### src/rtl/mem_port_arbiter.sv
// mem_port_arbiter: shares one variable-latency memory bus between the
// instruction-fetch port (IF) and the load/store data port (D).
// D has fixed priority; a saturating starvation counter hands IF the bus
// after STARVE_LIMIT consecutive lost arbitrations. An in-flight fetch can
// be discarded with if_kill: the bus cycle still completes, only if_done
// is suppressed.
module mem_port_arbiter #(
    parameter int unsigned ADDR_W       = 32,
    parameter int unsigned DATA_W       = 32,
    parameter int unsigned STARVE_LIMIT = 4
) (
    input  logic                clk,
    input  logic                rst,
    input  logic                if_req,
    input  logic [ADDR_W-1:0]   if_addr,
    input  logic                if_kill,
    output logic                if_done,
    output logic [DATA_W-1:0]   if_rdata,
    input  logic                d_req,
    input  logic                d_we,
    input  logic [ADDR_W-1:0]   d_addr,
    input  logic [DATA_W/8-1:0] d_be,
    input  logic [DATA_W-1:0]   d_wdata,
    output logic                d_done,
    output logic [DATA_W-1:0]   d_rdata,
    output logic                bus_req,
    output logic                bus_we,
    output logic [ADDR_W-1:0]   bus_addr,
    output logic [DATA_W/8-1:0] bus_be,
    output logic [DATA_W-1:0]   bus_wdata,
    input  logic                bus_ack,
    input  logic [DATA_W-1:0]   bus_rdata,
    output logic                busy
);

    localparam logic [3:0] SLIM = 4'(STARVE_LIMIT);

    // RESP is split per owner so the done pulse needs no separate owner flag.
    typedef enum logic [2:0] {
        S_IDLE,
        S_IF_BUS,
        S_D_BUS,
        S_IF_RESP,
        S_D_RESP
    } state_t;

    state_t     state, state_nx;
    logic [3:0] starve;
    logic       kill_pend;
    logic       grant_d, grant_if;

    // Arbitration in IDLE; the two grant terms are mutually exclusive.
    always_comb begin
        grant_d  = 1'b0;
        grant_if = 1'b0;
        if (state == S_IDLE) begin
            grant_d  = d_req && (!if_req || (starve < SLIM));
            grant_if = if_req && !if_kill && (!d_req || (starve >= SLIM));
        end
    end

    // State register.
    always_ff @(posedge clk or negedge rst) begin
        if (!rst) state <= S_IDLE;
        else      state <= state_nx;
    end

    // Next-state logic and done/busy outputs.
    always_comb begin
        state_nx = state;
        if_done  = 1'b0;
        d_done   = 1'b0;
        busy     = (state != S_IDLE);
        case (state)
            S_IDLE: begin
                if (grant_d)       state_nx = S_D_BUS;
                else if (grant_if) state_nx = S_IF_BUS;
            end
            S_IF_BUS:  if (bus_ack) state_nx = S_IF_RESP;
            S_D_BUS:   if (bus_ack) state_nx = S_D_RESP;
            S_IF_RESP: begin
                if_done  = !kill_pend && !if_kill;
                state_nx = S_IDLE;
            end
            S_D_RESP: begin
                d_done   = 1'b1;
                state_nx = S_IDLE;
            end
            default: state_nx = S_IDLE;
        endcase
    end

    // Bus request register: captured on grant, held until acknowledged.
    always_ff @(posedge clk or negedge rst) begin
        if (!rst) begin
            bus_req   <= 1'b0;
            bus_we    <= 1'b0;
            bus_addr  <= '0;
            bus_be    <= '0;
            bus_wdata <= '0;
        end else if (grant_d) begin
            bus_req   <= 1'b1;
            bus_we    <= d_we;
            bus_addr  <= d_addr;
            bus_be    <= d_we ? d_be : '1;
            bus_wdata <= d_wdata;
        end else if (grant_if) begin
            bus_req   <= 1'b1;
            bus_we    <= 1'b0;
            bus_addr  <= if_addr;
            bus_be    <= '1;
            bus_wdata <= '0;
        end else if (((state == S_IF_BUS) || (state == S_D_BUS)) && bus_ack) begin
            bus_req   <= 1'b0;
        end
    end

    // Read data capture; a killed fetch still updates if_rdata.
    always_ff @(posedge clk or negedge rst) begin
        if (!rst) begin
            if_rdata <= '0;
            d_rdata  <= '0;
        end else begin
            if ((state == S_IF_BUS) && bus_ack)            if_rdata <= bus_rdata;
            if ((state == S_D_BUS) && bus_ack && !bus_we) d_rdata  <= bus_rdata;
        end
    end

    // Starvation counter: counts D wins while IF waits, saturating at the limit.
    always_ff @(posedge clk or negedge rst) begin
        if (!rst) begin
            starve <= '0;
        end else if (grant_if) begin
            starve <= '0;
        end else if (grant_d) begin
            if (!if_req)            starve <= '0;
            else if (starve < SLIM) starve <= starve + 4'd1;
        end
    end

    // Kill-pending flag: remembers a flush seen while the fetch is on the bus.
    always_ff @(posedge clk or negedge rst) begin
        if (!rst) begin
            kill_pend <= 1'b0;
        end else if ((state == S_IF_BUS) && if_kill) begin
            kill_pend <= 1'b1;
        end else if ((state == S_IF_RESP) || (state == S_D_RESP)) begin
            kill_pend <= 1'b0;
        end
    end

endmodule

### config.mk
export PLATFORM = asap7
export DESIGN_NAME = mem_port_arbiter
export DESIGN_NICKNAME = d
export VERILOG_FILES = /design/src/rtl/mem_port_arbiter.sv
export SDC_FILE = /design/constraint.sdc
export NUM_CORES = 1
export LEC_CHECK = 0
export ABC_AREA = 1
export BUFFER_PORTS_ARGS = -buffer_cell BUFx2_ASAP7_75t_R
export CAP_MARGIN = 20
export CORE_ASPECT_RATIO = 1.2
export CORE_MARGIN = 2.5
export CORE_UTILIZATION = 53
export CORNER = TC
export CTS_CLUSTER_SIZE = 12
export DETAILED_ROUTE_END_ITERATION = 8
export PLACE_DENSITY = 0.83
export SKIP_LAST_GASP = 1
export SLEW_MARGIN = 20
export SYNTH_ARGS = -nofsm -noshare
export SYNTH_HDL_FRONTEND = slang
export SYNTH_SLANG_ARGS = --single-unit
### constraint.sdc
# times in ps, capacitances in fF
create_clock -name clk -period 340 [get_ports clk]
set_input_delay 68 -clock clk [delete_from_list [all_inputs] [get_ports clk]]
set_output_delay 68 -clock clk [all_outputs]
set_load 5 [all_outputs]
Yosys cells after proc, flatten, opt, wreduce, memory -nomap -nowiden --
Index checks and enable logic that the tools add are counted.
Storage, ports and cells: register bits after elaboration 142, bits in latches 0, RAM bits 0, bits in read-only memories 0, input port bits 139, output and inout bits 137, logic and storage cells 73, memories kept 0
Cells by class: add/sub/neg operators 1, multiply operators 0, divide/modulo/power cells 0, magnitude comparators 2, eq/ne operators 8, shift operators 0, muxes and demuxes 27, bitwise logic cells 0, reductions and logical operators 25
Operators with widths (count):
- two-way mux 32 bit | 4
- two-way mux 4 bit | 7
- two-way mux 3 bit | 4
- two-way mux 1 bit | 11
- logical AND 1 bit | 9
- one-hot mux 3 bit (3 select lines) | 1
- == test 3 x 2 -> 1 bit (second input constant) | 2
- nonzero test 3 bit | 2
- logical NOT 1 bit | 5
- adder 4 x 1 -> 4 bit (second input constant) | 1
- greater-or-equal comparator 4 x 3 -> 1 bit (second input constant) | 1
- logical OR 1 bit | 4
- less-than comparator 4 x 3 -> 1 bit (second input constant) | 1
- != test 2 bit (second input constant) | 2
- nonzero test 2 bit | 2
- == test 3 x 1 -> 1 bit (second input constant) | 1
- == test 3 bit (second input constant) | 1
- logical NOT 3 bit | 1
- != test 3 x 1 -> 1 bit (second input constant) | 1
- != test 3 bit (second input constant) | 1
- AND reduction 3 bit | 1
- AND reduction 2 bit | 1

Depth between registers and ports, before layout --
Gate-level depths: netlist of the first run.
depth after elaboration 7, mapped depth 8, gate-level depth less buffers 6

Worst setup path before layout of the first run --
No wires, ideal clock.
path kind register to register, from reg state[1], to reg bus_addr[11], library setup time 26.7 ps, arrival 243.6 ps, data required time 313.3 ps, setup slack 69.7 ps, stages on the path, launching flop included 8, path buffers 2, period minus slack after synthesis 270.3 ps, path through DFFASRHQNx1 -> INVx1 -> NOR2x2 -> BUFx3 -> BUFx12f -> NAND3x1 -> NAND2x1 -> OAI21x1
On the way: cells in the longest elaborated chain, start to end 3, elaborated cells on any way between the ends 5, those cells by class mux: 3; reduce/logical: 2
Ends and longest elaborated chain:
- start: declaration | RTL line 47 | state_t state, state_nx;
- start signal: assignment | RTL line 65 | else state <= state_nx;
- logical NOT 3 bit * | RTL line 56 | if (state == S_IDLE) begin
- two-way mux 1 bit | RTL line 56
- two-way mux 32 bit / nonzero test 2 bit (equally long branches)
- end signal: assignment | RTL line 104 | bus_addr <= d_addr;
- end signal: assignment | RTL line 110 | bus_addr <= if_addr;
- end: declaration | RTL line 28 | output logic [ADDR_W-1:0] bus_addr,
Every way passes the cells marked *; elsewhere a longest branch is shown, timed or not. A chain may end at the register's enable or synchronous reset.

Worst setup path after layout of the first run --
from reg state[2], to out if_done
On the way: cells in the longest elaborated chain, start to end 2
Ends and longest elaborated chain:
- == test 3 x 2 -> 1 bit | RTL line 74 | case (state)
- two-way mux 1 bit | RTL line 74
- end: declaration | RTL line 17 | output logic if_done,
Every way passes these cells.

==> results of run 1 <==
state kept, by name, indices dropped and copies added, names as in the netlist:
signal / cells
kill_pend: 1
bus_we: 1
if_rdata: 32
starve: 4
bus_wdata: 32
state: 3
bus_addr: 32
bus_req: 1
d_rdata: 32
bus_be: 4
cells by family after synthesis:
family | after synthesis
xor gates and xnor gates | 2
AOI/OAI and AO/OA | 183
other | 1
DFF | 142
and+or+nand+nor | 192
buffers and inverters | 263
worst max-delay path: cells and delay by family (launching register included):
family | cells | cell delay, ps
flip-flops | 1 | 79
AND/OR/NAND/NOR | 2 | 60
buffers and inverters | 1 | 30
power groups by stage:
stage | logic, uW | registers [uW] | clock network (uW)
after global routing | 1690 | 965 | 493
after detailed placement | 1600 | 969 | 0
after CTS | 1620 | 955 | 478
final | 1620 | 953 | 474
after floorplan | 1240 | 949 | 0
after global placement | 1590 | 963 | 0
cell type report:
type | count | area [sq um] | share of cell area
flip-flops and latches | 142 | 53.8 | 0.373
multi-input cells | 377 | 40.1 | 0.278
well taps | 114 | 3.32 | 0.0230
clock inverters | 14 | 2.52 | 0.0175
inverters | 217 | 9.52 | 0.0659
tie cells | 142 | 6.21 | 0.0430
repair buffers | 333 | 25.3 | 0.175
clock buffers | 18 | 3.54 | 0.0245
cell usage after synthesis (4+ instances only):
cell type / number
NOR2x1: 8
AOI21x1: 8
NAND2x1: 110
NAND3x1: 33
AO21x1: 66
AOI22x1: 4
DFFASRHQNx1: 142
BUFx6f: 4
BUFx2: 20
BUFx3: 17
OAI21x1: 72
AND3x1: 34
INVx1: 216
OAI22x1: 32
what timing repair did:
action	CTS	global route
resized for setup	1	0
setup buffers	1	2
endpoints found under the hold margin	26	21
hold buffers	26	13
endpoints found under the setup margin	2	2
metrics by stage:
stage | total power [uW] | util
after detailed placement | 2570 | 0.678
after CTS | 3050 | 0.718
after global routing | 3150 | 0.724
after global placement | 2550 | 0.678
final | 3040 | 0.724
after floorplan | 2190 | -
worst paths after layout:
check                         startpoint            end  slack, ps  cells after the start
max reg2reg                    starve[3]   bus_addr[19]         20                      6
min                        bus_rdata[18]    d_rdata[18]          4                      3
max                             state[2]        if_done         16                      3
min in group asynchronous            rst    d_rdata[19]         15                      2
max in group asynchronous            rst   bus_addr[22]        198                      3
min reg2reg                bus_wdata[26]  bus_wdata[26]         55                      1
layer usage:
metal,up-vias,share of wire
M3,611,0.46
M2,4366,0.30
M1,3139,-
M6,0,0
M5,2,0.068
M4,164,0.17
M7,-,0
==> flow_summary.ini, run 1 <==
[synth]
ys.flop_type = DFFASRHQNx1
ys_seq_elements = 142
syn_avg_cell_area_sq_um = 0.138
synthCells = 783
yosys.area_share.simple = 0.179
yosysTopAreaCell = DFFASRHQNx1
yosys-top-cells-area = DFFASRHQNx1, NAND2x1, INVx1
synth-compound-area-share = 0.190
ys_types = 25
synth-seq-area-share = 0.499
yosys_warnings = 1
syn_area_sq_um = 108
synthArstFlopShare = 1.00
synth_comb_area_leader = compound AO/OA/AOI/OAI gates
yosysTopAreaCellShare = 0.499
synth_xor_area_frac = 0.00297
synth_adder_area_share = 0

[timing]
hold_viol = 0
setup_viol = 0
fin_crit_sh = 0.952
maxSlewHeadroom = 0.508
tns_ps = 0
timing.final.crit_period_ps = 324
setup_ws_ps = 16.4
worst_pin_slew_ps = 157
report.final.slew_viol_count = 0
fmax_mhz = 3090
whs_ps = 3.84
clock_skew_ps = 5.56
rsz0062_at_grt = no

[grt]
grt_pass1_vias = 7651
grt_use_m2 = 0.169
track_usage = 0.0897
top_usage_layer = M3
grt_pass1_wl_mm = 4.23
grt.m4_usage = 0.0682
grt_use_m3 = 0.170
grt_max_degree = 75
grt-ovfl-total = 0

[place]
dp_hpwl_mm = 2.19
routabilityCongestion = 0.547
dp_slack_ps = 39.2
placed_cells = 1283
placed_area_sq_um = 135
io_buffers = 275

[finish]
final_common_cell = BUFx2
area_delta_synth_final_pct = 33.8
nFillCells = 1030
drive_gt1_frac = 0.301
final_cells = 1357
fin_area_sq_um = 144
diodes = 0
final_cell_mix = BUFx2, INVx1, DFFASRHQNx1, TIEHIx1, NAND2x1
nets = 1369

[clock_network]
htreeDepth = 4
cts_buffers = 17
ctsRootBufferMaster = BUFx4
cts_tree = done
clock_path_buffers = 2
clkSinkCount = 142
cts.reportedPaths.clkPinSlew_ps = 19
clock_latency_ps = 84

[routing]
first_pass_iters = 4
routed_wl_mm = 2.81
avgRoutedWirePerCell_um = 2.07
drc_errors = 0
wl_m3_mm = 1.28
drt_iter0_markers = 134
drtAntennaViolNets = 0
routed-wl-m4_um = 489
vias_per_cell = 6.10
vias = 8282
m2_length_um = 846

[critical_path]
crit_path_end_kind = output pin
cp_slowest_cell = DFFASRHQNx1
critical_path_class = register to output pin
cp-start-kind = register
max_stage_delay_ps = 79
cp.arrival_ps = 256
path_cells = AND2x2 > AND4x1 > BUFx2
cp.required_ps = 272
crit_path_max_fanout = 5

[pwr]
p_comb_frac = 0.531
p_seq_frac = 0.313
ir_drop_mv = 8.11
internal-power_uw = 1600
p_leak_uw = 0.0934
p_sw_uw = 1440
powerDensity_mw_per_mm2 = 21100
swShare = 0.473
clock_power_share = 0.156

[worst_hold_path]
hold_class = input port to register

[floorplan]
coreArea_sq_um = 199
rows = 57
dieWidth_um = 18.0
die_height_um = 20.6
fp.dieArea_sq_um = 372
ioPinCount = 276
start_util = 0.541

[run_status]
status = finished, final reports clean

[run]
cap_violations = 0
Power figures use the tool's default switching activity.
==> run 2: changes to the inputs <==
Settings changed: PLACE_DENSITY 0.83 to 0.84.
==> flow_summary.ini, run 2 (same netlist as run 1, synthesis figures left out) <==
[timing]
worst_pin_slew_ps = 176
tns_ps = 0
timing.final.crit_period_ps = 326
setup_ws_ps = 14.1
maxSlewHeadroom = 0.450
report.final.slew_viol_count = 0
whs_ps = -3.17
fmax_mhz = 3070
hold_viol = 4
setup_viol = 0
clock_skew_ps = 4.99
rsz0062_at_grt = no
fin_crit_sh = 0.959

[critical_path]
r2r-end = bus_addr[26]
cp_slowest_cell = DFFASRHQNx1
reg2reg_slack_ps = 25
cp.arrival_ps = 258
cp.required_ps = 272
path_cells = INVx2 > OR3x1 > INVx1 > BUFx2
max_stage_delay_ps = 76
cp-start-kind = register
rr_startpoint = state[2]
crit_path_end_kind = output pin
rr_worst_depth = 6
critical_path_class = register to output pin
crit_path_max_fanout = 5

[floorplan]
rows = 57
coreArea_sq_um = 199
start_util = 0.541
dieWidth_um = 18.0
ioPinCount = 276
die_height_um = 20.6
fp.dieArea_sq_um = 372

[routing]
drt_iter0_markers = 242
routed_wl_mm = 2.76
drc_errors = 0
avgRoutedWirePerCell_um = 2.05
vias_per_cell = 6.02
drtAntennaViolNets = 0
vias = 8108
first_pass_iters = 4

[worst_hold_path]
hold_class = input port to asynchronous set/reset pin

[clock_network]
cts_tree = done
cts.reportedPaths.clkPinSlew_ps = 17
clock_latency_ps = 83
clkSinkCount = 142
ctsRootBufferMaster = BUFx4
htreeDepth = 4
clock_path_buffers = 2
cts_buffers = 17

[run]
cap_violations = 0

[grt]
grt_pass1_vias = 7516
grt-ovfl-total = 0
grt_max_degree = 75
track_usage = 0.0870
grt_pass1_wl_mm = 4.12

[finish]
final_cells = 1346
nets = 1360
post-route-util = 0.718
final_cell_mix = BUFx2, INVx1, DFFASRHQNx1, TIEHIx1, NAND2x1
drive_gt1_frac = 0.295
area_delta_synth_final_pct = 32.8
diodes = 0
final_common_cell = BUFx2

[pwr]
powerDensity_mw_per_mm2 = 21100
p_leak_uw = 0.0930
ir_drop_mv = 6.05

[run_status]
status = finished with violations
violations = negative hold slack

[place]
dp_slack_ps = 44.7
io_buffers = 275
placed_cells = 1281
dp_hpwl_mm = 2.18
routabilityCongestion = 0.554
## run 2: changes by cell type in the layout (fill, tap and decap cells not counted), moves of 2 or more
cell,previous run,this run
BUFx10,20,22
BUFx2,313,306
CKINVDCx5p33,3,1
INVx6,3,0
BUFx3,10,8
INVx3,1,3
## run 2: final cells by class
| class | count | area [sq um] |
|---|---|---|
| tie | 142 | 6.21 |
| multi-input combinational | 377 | 40.1 |
| clock buffer | 20 | 3.98 |
| fill | 1025 | 56.2 |
| timing repair buffer | 324 | 24.9 |
| sequential | 142 | 53.8 |
| tap | 114 | 3.32 |
| clock inverter | 10 | 1.37 |
| inverter | 217 | 9.52 |
## run 2: worst max path at each step
| stage | from | to | slack (ps) |
|---|---|---|---|
| finish | state[1] | d_done | 14 |
| global route | state[1] | d_done | 2 |
| CTS | state[1] | d_done | 7 |
| detailed placement | if_kill | starve[0] | 45 |
| global placement | if_kill | bus_addr[20] | 53 |
| floorplan | state[1] | bus_addr[11] | 70 |
## run 2: worst max-delay path: cells and delay by family (launching register included)
kind | cells | cell delay (ps)
simple gates | 1 | 36
buf+inv | 3 | 62
flops | 1 | 76
## run 2: per-stage QoR
stage,cell area (sq um),total power [uW]
after floorplan,114,2190
after global placement,135,2550
after detailed placement,135,2570
after CTS,141,3030
after global routing,143,3130
final,143,3030
## run 2: report_power, final
part           switching, uW  total, uW  internal, uW
clock                    205        463           258
sequential               138        957           819
combinational           1070       1610           539
## run 2: what timing repair did
item                                    CTS  global route
setup buffers                             1             2
gates cloned                              0             0
endpoints found under the setup margin    2             1
hold buffers                              1            31
resized for setup                         1             0
hold endpoints to repair                  1            31
## run 2: layer usage
layer	GRT usage	wire length, um	vias to the layer above
M4	0.0668	475	142
M1	-	-	3119
M2	0.163	841	4239
M5	0.0424	190	0
M3	0.161	1250	608
M6	0	0	0
M7	0	0	-
==> run 3: changes to the inputs <==
Settings changed: PLACE_DENSITY 0.84 to 0.89.
==> flow_summary.ini, run 3 (same netlist as run 1, synthesis figures left out) <==
[critical_path]
path_cells = INVx2 > OR3x1 > INVx1 > BUFx2
reg2reg_slack_ps = 34
cp.arrival_ps = 263
r2r-end = d_rdata[29]
cp_slowest_cell = DFFASRHQNx1
rr_startpoint = state[2]
rr_worst_depth = 6
cp-startpoint = state[1]
cp.required_ps = 272
crit_path_max_fanout = 5
critical_path_class = register to output pin
max_stage_delay_ps = 74
crit_path_end_kind = output pin
cp-start-kind = register
crit_end = d_done

[clock_network]
cts.reportedPaths.clkPinSlew_ps = 17
clkSinkCount = 142
cts_tree = done
htreeDepth = 4
ctsRootBufferMaster = BUFx4
clock_path_buffers = 2
clock_latency_ps = 84
cts_buffers = 17

[finish]
final_cell_mix = BUFx2, INVx1, DFFASRHQNx1, TIEHIx1, NAND2x1
area_delta_synth_final_pct = 33.1
nets = 1365
drive_gt1_frac = 0.299
nFillCells = 970
diodes = 0
final_common_cell = BUFx2
post-route-util = 0.720
final_cells = 1353

[pwr]
power.total_uw = 3040
ir_drop_mv = 6.05
powerDensity_mw_per_mm2 = 21100
p_leak_uw = 0.0936

[routing]
first_pass_iters = 4
routed-wl-m4_um = 504
vias = 8253
m2_length_um = 851
vias_per_cell = 6.10
routed_wl_mm = 2.85
drtAntennaViolNets = 0
wl_m3_mm = 1.30
drc_errors = 0
drt_iter0_markers = 206
avgRoutedWirePerCell_um = 2.10

[grt]
grt_max_degree = 67
grt_pass1_vias = 7651
grt-ovfl-total = 0
track_usage = 0.0889
grt_pass1_wl_mm = 4.20

[place]
placed_cells = 1288
dp_hpwl_mm = 2.25
routabilityCongestion = 0.570
io_buffers = 275

[timing]
rsz0062_at_grt = no
timing.final.crit_period_ps = 331
setup_viol = 0
clock_skew_ps = 5.67
maxSlewHeadroom = 0.419
fin_crit_sh = 0.973
hold_viol = 0
fmax_mhz = 3020
worst_pin_slew_ps = 186
report.final.slew_viol_count = 0
whs_ps = 3.34
tns_ps = 0

[run_status]
status = finished, final reports clean

[worst_hold_path]
hold_class = input port to register

[floorplan]
fp.dieArea_sq_um = 372
ioPinCount = 276
rows = 57
die_height_um = 20.6
dieWidth_um = 18.0
start_util = 0.541
coreArea_sq_um = 199

[run]
cap_violations = 0
## run 3: layer usage
layer / global-route usage / vias up
M1: - / 3131
M2: 0.168 / 4332
M3: 0.164 / 643
M4: 0.0690 / 143
M5: 0.0420 / 4
M6: 0 / 0
M7: 0 / -
## run 3: how the worst min path moves through the flow
stage	depth (start not counted)	startpoint	to
6_report	3	d_wdata[11]	bus_wdata[11]
5_1_grt	3	d_be[2]	bus_be[2]
4_1_cts	3	d_wdata[20]	bus_wdata[20]
3_5_place_dp	1	bus_wdata[21]	bus_wdata[21]
3_3_place_gp	1	bus_wdata[26]	bus_wdata[26]
2_1_floorplan	0	rst	bus_addr[0]
## run 3: power breakdown
group	internal [uW]	switching, uW	leakage [uW]	total, uW
logic	546	1080	0.0624	1620
clock network	241	219	0.00697	460
registers	818	137	0.0241	955
total	1610	1430	0.0936	3040
## run 3: worst max-delay path: cells and delay by family, from the launching register on
family,cells,cell delay [ps]
simple gates,1,37
flops,1,74
buf+inv,3,65
## run 3: through the flow
stage | instance area, sq um | setup WS (ps)
after floorplan | 114 | 69.7
after global placement | 136 | 50.7
after detailed placement | 136 | 43.9
after CTS | 142 | 3.49
after global routing | 144 | 0.250
final | 144 | 9.17
## run 3: area by class of cell
class                      instances  area [sq um]  area share
timing repair buffer             329          25.3       0.176
inverter                         217          9.52      0.0663
clock inverter                    13          1.75      0.0122
tie                              142          6.21      0.0432
tap                              114          3.32      0.0231
sequential                       142          53.8       0.375
clock buffer                      19          3.62      0.0252
multi-input combinational        377          40.1       0.279
## run 3: what timing repair did
| action | in CTS | in global routing |
|---|---|---|
| resized for setup | 1 | 0 |
| setup buffers | 1 | 2 |
| hold endpoints to repair | 6 | 26 |
| hold buffers | 6 | 24 |
| setup endpoints to repair | 2 | 1 |
